--- config.mk ---
export PLATFORM = asap7
export DESIGN_NAME = ram_dp_ctrl
export DESIGN_NICKNAME = d
export VERILOG_FILES = /design/src/rtl/ram_ctrl_pkg.sv /design/src/rtl/ram_addr_gen.sv /design/src/rtl/ram_dp_ctrl.sv
export SDC_FILE = /design/constraint.sdc
export NUM_CORES = 1
export LEC_CHECK = 0
export CAP_MARGIN = 15
export CELL_PAD_IN_SITES_DETAIL_PLACEMENT = 1
export CELL_PAD_IN_SITES_GLOBAL_PLACEMENT = 2
export CORE_MARGIN = 1
export CORE_UTILIZATION = 41
export CORNER = TC
export CTS_BUF_LIST = BUFx4_ASAP7_75t_R BUFx8_ASAP7_75t_R BUFx16f_ASAP7_75t_R
export DETAILED_ROUTE_END_ITERATION = 10
export DONT_BUFFER_PORTS = 1
export GPL_TIMING_DRIVEN = 0
export PLACE_DENSITY = 0.93
export SYNTH_ARGS = -nofsm -noshare
export SYNTH_HDL_FRONTEND = slang
export SYNTH_SLANG_ARGS = --single-unit
--- constraint.sdc ---
# times in ps, capacitances in fF
create_clock -name clk -period 330 [get_ports clk]
set_input_delay 66 -clock clk [delete_from_list [all_inputs] [get_ports clk]]
set_output_delay 66 -clock clk [all_outputs]
set_load 0.5 [all_outputs]
--- src/rtl/ram_ctrl_pkg.sv ---
// ---------------------------------------------------------------------------
// ram_ctrl_pkg
// Shared defaults and state encodings for the dual-port frame buffer
// controller (ram_dp_ctrl) and its address generator (ram_addr_gen).
//   AW_DEF / DW_DEF      : default address / data widths of buffer_ram_dp
//   MEM_DEPTH_DEF        : number of valid words (320x240 frame)
//   w_state_t            : write-port FSM states (capture idle / clear fill)
//   r_state_t            : read-port FSM states (idle / sequential scan)
// ---------------------------------------------------------------------------
package ram_ctrl_pkg;

   localparam int AW_DEF        = 17;
   localparam int DW_DEF        = 16;
   localparam int MEM_DEPTH_DEF = 76800;

   typedef enum logic {
      W_IDLE  = 1'b0,
      W_CLEAR = 1'b1
   } w_state_t;

   typedef enum logic {
      R_IDLE = 1'b0,
      R_SCAN = 1'b1
   } r_state_t;

endpackage

--- src/rtl/ram_addr_gen.sv ---
// ---------------------------------------------------------------------------
// ram_addr_gen
// Loadable up-counter over the frame buffer address range 0..MEM_DEPTH-1.
// The count saturates at MEM_DEPTH-1; wrap-around is done by the owner
// through clr.
// Ports:
//   clk, rst_n   : clock, asynchronous active-low reset (count -> 0)
//   clr          : synchronous clear to 0 (highest priority)
//   load         : synchronous load of load_val (clamped to MEM_DEPTH-1)
//   load_val     : value for load
//   en           : advance by one (ignored at the last address)
//   count        : current address
//   last         : count == MEM_DEPTH-1
// ---------------------------------------------------------------------------
module ram_addr_gen #(
   parameter int AW        = 17,
   parameter int MEM_DEPTH = 76800
) (
   input  logic          clk,
   input  logic          rst_n,
   input  logic          clr,
   input  logic          load,
   input  logic [AW-1:0] load_val,
   input  logic          en,
   output logic [AW-1:0] count,
   output logic          last
);

   localparam logic [AW-1:0] LAST_ADDR = AW'(MEM_DEPTH - 1);

   assign last = (count == LAST_ADDR);

   always_ff @(posedge clk or negedge rst_n) begin
      if (!rst_n) begin
         count <= '0;
      end else if (clr) begin
         count <= '0;
      end else if (load) begin
         count <= (load_val > LAST_ADDR) ? LAST_ADDR : load_val;
      end else if (en && !last) begin
         count <= count + 1'b1;
      end
   end

endmodule

--- src/rtl/ram_dp_ctrl.sv ---
// ---------------------------------------------------------------------------
// ram_dp_ctrl
// Controller in front of the dual-port frame buffer buffer_ram_dp.
//   Write port: shared by the pixel-capture requester and an internal clear
//   (fill) engine that writes clr_color to every word 0..MEM_DEPTH-1.
//   Read port : driven by a sequential scan engine feeding the display path.
// All RAM-side outputs are registered. The two FSMs run independently.
//
// Handshake: a capture request transfers at a rising edge where
// wr_req && wr_ready. wr_ready is combinational and drops in the same cycle
// clr_start is raised, so a clear wins over a simultaneous capture; it stays
// low for the whole clear. The requester holds wr_addr/wr_data stable while
// wr_req is high and not yet accepted.
//
// Build option: define RAMCTL_CONT_SCAN_EN to let a scan continue into the
// next frame without a bubble when rd_start is high as the last address is
// issued. Undefined: every scan ends after one frame.
//
// Ports:
//   clk, rst_n                      : clock, async active-low reset
//   wr_req/wr_addr/wr_data/wr_ready : capture write request
//   clr_start/clr_color             : start whole-memory fill with colour
//   clr_busy/clr_done               : fill in progress / last-write pulse
//   rd_start/rd_en                  : start scan / advance (0 = stall)
//   rd_valid/rd_data/rd_frame_end   : scanned word stream, end-of-frame
//   ram_addr_in/ram_data_in/ram_regwrite : RAM write port
//   ram_addr_out/ram_regread/ram_data_out: RAM read port (1-cycle latency)
//   w_state_dbg / r_state_dbg       : current FSM states for observation
// ---------------------------------------------------------------------------
module ram_dp_ctrl
   import ram_ctrl_pkg::*;
#(
   parameter int AW        = AW_DEF,
   parameter int DW        = DW_DEF,
   parameter int MEM_DEPTH = MEM_DEPTH_DEF
) (
   input  logic          clk,
   input  logic          rst_n,
   // capture write requester
   input  logic          wr_req,
   input  logic [AW-1:0] wr_addr,
   input  logic [DW-1:0] wr_data,
   output logic          wr_ready,
   // clear engine control
   input  logic          clr_start,
   input  logic [DW-1:0] clr_color,
   output logic          clr_busy,
   output logic          clr_done,
   // scan engine
   input  logic          rd_start,
   input  logic          rd_en,
   output logic          rd_valid,
   output logic [DW-1:0] rd_data,
   output logic          rd_frame_end,
   // RAM side
   output logic [AW-1:0] ram_addr_in,
   output logic [DW-1:0] ram_data_in,
   output logic          ram_regwrite,
   output logic [AW-1:0] ram_addr_out,
   output logic          ram_regread,
   input  logic [DW-1:0] ram_data_out,
   // state observation
   output w_state_t      w_state_dbg,
   output r_state_t      r_state_dbg
);

   localparam logic [AW-1:0] DEPTH_A = AW'(MEM_DEPTH);

   // ------------------------------------------------------------------------
   // Write side
   // ------------------------------------------------------------------------
   w_state_t        w_state;
   w_state_t        w_state_nxt;
   logic            clr_cnt_clr;
   logic            clr_cnt_en;
   logic [AW-1:0]   clr_cnt;
   logic            clr_last;
   logic [DW-1:0]   clr_color_q;
   logic            cap_accept;
   logic            cap_in_range;

   assign wr_ready     = (w_state == W_IDLE) && !clr_start;
   assign cap_accept   = wr_req && wr_ready;
   // Out-of-range captures still complete the handshake but never reach RAM.
   assign cap_in_range = (wr_addr < DEPTH_A);
   assign w_state_dbg  = w_state;

   ram_addr_gen #(
      .AW        (AW),
      .MEM_DEPTH (MEM_DEPTH)
   ) u_clr_addr (
      .clk      (clk),
      .rst_n    (rst_n),
      .clr      (clr_cnt_clr),
      .load     (1'b0),
      .load_val ('0),
      .en       (clr_cnt_en),
      .count    (clr_cnt),
      .last     (clr_last)
   );

   always_ff @(posedge clk or negedge rst_n) begin
      if (!rst_n) begin
         w_state <= W_IDLE;
      end else begin
         w_state <= w_state_nxt;
      end
   end

   always_comb begin
      w_state_nxt = w_state;
      clr_cnt_clr = 1'b0;
      clr_cnt_en  = 1'b0;
      case (w_state)
         W_IDLE: begin
            if (clr_start) begin
               w_state_nxt = W_CLEAR;
               clr_cnt_clr = 1'b1;
            end
         end
         W_CLEAR: begin
            // clr_start is deliberately not looked at here.
            clr_cnt_en = 1'b1;
            if (clr_last) begin
               w_state_nxt = W_IDLE;
            end
         end
         default: w_state_nxt = W_IDLE;
      endcase
   end

   always_ff @(posedge clk or negedge rst_n) begin
      if (!rst_n) begin
         clr_color_q  <= '0;
         ram_regwrite <= 1'b0;
         ram_addr_in  <= '0;
         ram_data_in  <= '0;
         clr_busy     <= 1'b0;
         clr_done     <= 1'b0;
      end else begin
         clr_busy <= (w_state_nxt == W_CLEAR);
         // Pulses alongside the final fill write on the RAM port.
         clr_done <= (w_state == W_CLEAR) && clr_last;

         if ((w_state == W_IDLE) && clr_start) begin
            clr_color_q <= clr_color;
         end

         if (w_state == W_CLEAR) begin
            ram_regwrite <= 1'b1;
            ram_addr_in  <= clr_cnt;
            ram_data_in  <= clr_color_q;
         end else if (cap_accept) begin
            ram_regwrite <= cap_in_range;
            ram_addr_in  <= wr_addr;
            ram_data_in  <= wr_data;
         end else begin
            ram_regwrite <= 1'b0;
         end
      end
   end

   // ------------------------------------------------------------------------
   // Read side
   // ------------------------------------------------------------------------
   r_state_t        r_state;
   r_state_t        r_state_nxt;
   logic            scan_clr;
   logic            scan_issue;
   logic [AW-1:0]   scan_cnt;
   logic            scan_last;
   logic            frame_pend;

   assign r_state_dbg = r_state;

   ram_addr_gen #(
      .AW        (AW),
      .MEM_DEPTH (MEM_DEPTH)
   ) u_scan_addr (
      .clk      (clk),
      .rst_n    (rst_n),
      .clr      (scan_clr),
      .load     (1'b0),
      .load_val ('0),
      .en       (scan_issue),
      .count    (scan_cnt),
      .last     (scan_last)
   );

   always_ff @(posedge clk or negedge rst_n) begin
      if (!rst_n) begin
         r_state <= R_IDLE;
      end else begin
         r_state <= r_state_nxt;
      end
   end

   always_comb begin
      r_state_nxt = r_state;
      scan_clr    = 1'b0;
      scan_issue  = 1'b0;
      case (r_state)
         R_IDLE: begin
            if (rd_start) begin
               r_state_nxt = R_SCAN;
               scan_clr    = 1'b1;
            end
         end
         R_SCAN: begin
            if (rd_en) begin
               scan_issue = 1'b1;
               if (scan_last) begin
`ifdef RAMCTL_CONT_SCAN_EN
                  // Wrap straight into the next frame when asked to.
                  if (rd_start) begin
                     scan_clr = 1'b1;
                  end else begin
                     r_state_nxt = R_IDLE;
                  end
`else
                  r_state_nxt = R_IDLE;
`endif
               end
            end
         end
         default: r_state_nxt = R_IDLE;
      endcase
   end

   always_ff @(posedge clk or negedge rst_n) begin
      if (!rst_n) begin
         ram_regread  <= 1'b0;
         ram_addr_out <= '0;
         frame_pend   <= 1'b0;
         rd_valid     <= 1'b0;
         rd_frame_end <= 1'b0;
      end else begin
         ram_regread <= scan_issue;
         if (scan_issue) begin
            ram_addr_out <= scan_cnt;
         end
         // Two stages so the end-of-frame flag lines up with rd_valid,
         // which trails ram_regread by the RAM read latency.
         frame_pend   <= scan_issue && scan_last;
         rd_valid     <= ram_regread;
         rd_frame_end <= frame_pend;
      end
   end

   // Forced to 0 outside valid words so reset and idle show a clean bus.
   assign rd_data = rd_valid ? ram_data_out : '0;

endmodule

==> metrics <==
vias in the first global route 5654; library cells used by synthesis 35; Fin. Hold Viols 1; drt first pass iters 4; die height 16.15 um; CTS tree built; Post-Syn Area 82.07 sq um; share of the synthesized area in the top cell type 49.88%; ys flop type DFFASRHQNx1; CP Class reg2reg; vias per inst 7.079; I/O pin count 146; worst hold path type in2async; Crit-path slowest cell DFFASRHQNx1; clk sinks 108; Slew Limit Fails 0; first-pass GRT wire length 2988 um; Core Region 197.9 sq um; critical path's top delay family compound AO/OA/AOI/OAI gates; Detail Route Antenna Nets 0; CP Capture Type register; Req. time, crit path 393 ps; #FFs+latches synth 108; top-count cell post-synth DFFASRHQNx1; Post-DP HPWL 1464 um; Commonest cells post-synth 108 x DFFASRHQNx1, 92 x INVx1, 48 x NAND2x1; WP buf/inv 2; Setup TNS 0 ps; failing checks negative hold slack; Die ar. 260.8 sq um; Tot Pwr 0.0007136 W; syn avg cell area 0.1430 sq um; minimum clock period after layout 324.1 ps; Min Hold Slack -1.607 ps; DRT iter0 DRCs 132; WP data arrival 387 ps; CP startpoint kind register; total global routing overflow 0; Skew-Pair Late Insertion Delay 68 ps; Clock transition at path regs 30 ps; PortBufs 0; crit-path max FO 10; RD Place Congestion 0.5395; leading area contributor after synthesis DFFASRHQNx1; largest stage delay on the critical path 82 ps; CTS Buf Count 9; asr flop ratio synth 100.0%; pwr dens 7646 nW/um^2; synthesis warning total 1; Post-route DRC 0; CTS root buffer BUFx4; crit path cell chain OR4x1 -> BUFx6f -> NOR3x1 -> AO31x2 -> INVx3 -> AO21x1 -> OA211x2; worst-margin pin slew 219.5 ps; diode count 0; clk_skew 5.766 ps; outcome finished, violations left; RSZ-0062 raised after global routing false; Slew HR 31.42%; post-route clock period utilization 98.22%; synth top area cells DFFASRHQNx1 50%, OA211x2 5.7%, AOI21x1 5.5%; vias 5833; largest net degree at the start of global routing 109; Initial Utilization 41.48%; Die W 16.15 um; Routed WL per cell 2.360 um; share of layout cells above drive strength 1 25.00%; Area Overhead vs Synth 13.71%; max cap viols 0; WL final 1945 um; number of H-tree levels 3; total track usage 8.907%; Setup Viol. Count Final 0; Post-Synthesis Cells 574; VDD IR-drop max 2.704 mV; # rows 52; sequential fraction of the synthesis area 49.88%; Nets 786; FMAX 3.085 GHz; leakage 73.32 nW; Clock Tree Buf Depth 2
## report_power, final
part / switching, W / total, W / internal, W
Combinational: 0.0000704 / 0.000128 / 0.0000574
Clock: 0.000127 / 0.000202 / 0.0000750
Sequential: 0.0000283 / 0.000384 / 0.000356
## timing repair
action	4_1_cts	5_1_grt
endpoints found under the hold margin	125	1
setup endpoints to repair	2	2
setup buffers	0	4
pin swaps	0	0
cloned	0	0
hold buffers	18	1
## layout by cell type (no fill, tap or decap), types with 3 or more instances in the layout
| cell | instances |
|---|---|
| AND3x1 | 13 |
| AO21x1 | 46 |
| AND5x1 | 4 |
| INVx3 | 3 |
| AND2x2 | 29 |
| OR5x1 | 4 |
| AOI21x1 | 39 |
| DFFASRHQNx1 | 108 |
| OA21x2 | 23 |
| NAND2x1 | 48 |
| NOR2x1 | 31 |
| AND4x1 | 3 |
| BUFx4 | 11 |
| OAI21x1 | 7 |
| BUFx2 | 45 |
| OR2x2 | 7 |
| OR3x1 | 12 |
| BUFx3 | 5 |
| OR4x1 | 16 |
| INVx1 | 92 |
| OA211x2 | 40 |
| TIEHIx1 | 108 |
| BUFx6f | 4 |
## flip-flops by register name (all words and copies together) (netlist names)
name and cells:
ram_addr_in 17, ram_addr_out 17, u_clr_addr.count 17, u_scan_addr.count 17
clr_color_q 16, ram_data_in 16, clr_busy 1, clr_done 1
frame_pend 1, r_state_dbg 1, ram_regread 1, ram_regwrite 1
rd_frame_end 1, rd_valid 1
## worst paths after layout
path | endpoint | depth (start not counted) | from | slack [ps]
min | ram_addr_in[7] | 1 | rst_n | -2
max | u_clr_addr.count[5] | 7 | u_clr_addr.count[2] | 6
min in group clk | u_clr_addr.count[8] | 2 | clr_start | 10
min reg2reg | rd_frame_end | 1 | frame_pend | 46
max reg2reg | u_clr_addr.count[5] | 7 | u_clr_addr.count[2] | 6
max in group asynchronous | u_scan_addr.count[4] | 1 | rst_n | 254
## cells by family (layout without fill, tap and decap cells)
kind of cell / Yosys count / in the layout / share of synthesized area [%]
AO/OA/AOI/OAI: 167 / 167 / 22.54
XOR/XNOR: 2 / 2 / 0.3908
buffers and inverters: 126 / 165 / 8.172
AND/OR/NAND/NOR: 170 / 170 / 18.96
other: 1 / 108 / 0.05330
flip-flops: 108 / 108 / 49.88
## worst register-to-register path: stages (launching register included)
cell and delay [ps]:
DFFASRHQNx1 82, OR4x1 48, BUFx6f 24, NOR3x1 27
AO31x2 49, INVx3 28, AO21x1 29, OA211x2 34
## layer usage
layer	routed length, um	share of wire, %	GRT usage, %	up-vias
M6	0	0	0	0
M2	688	35	18.63	3283
M7	0	0	0	-
M4	177	9.1	2.940	97
M1	-	-	-	2086
M5	96	4.9	2.991	0
M3	983	51	18.87	367
## cell type report
class,instances,area (sq um)
clock inverter,4,0.2916
clock buffer,12,1.298
buffer,32,2.639
tie,108,4.724
sequential,108,40.94
inverter,94,4.184
timing repair buffer,23,1.837
fill,1285,104.6
tap,104,3.033
multi-input combinational,339,34.38
## metrics by stage
step	util, %	instance area (sq um)	worst slack, ps	std cells
floorplan	-	86.75	25.86	681
global placement	45.37	89.78	14.03	785
detailed placement	45.37	89.78	9.357	785
CTS	46.93	92.86	1.067	819
global route	47.16	93.33	0.3847	824
finish	47.16	93.33	5.870	824
Note: power is estimated with default switching activity, not from simulation.
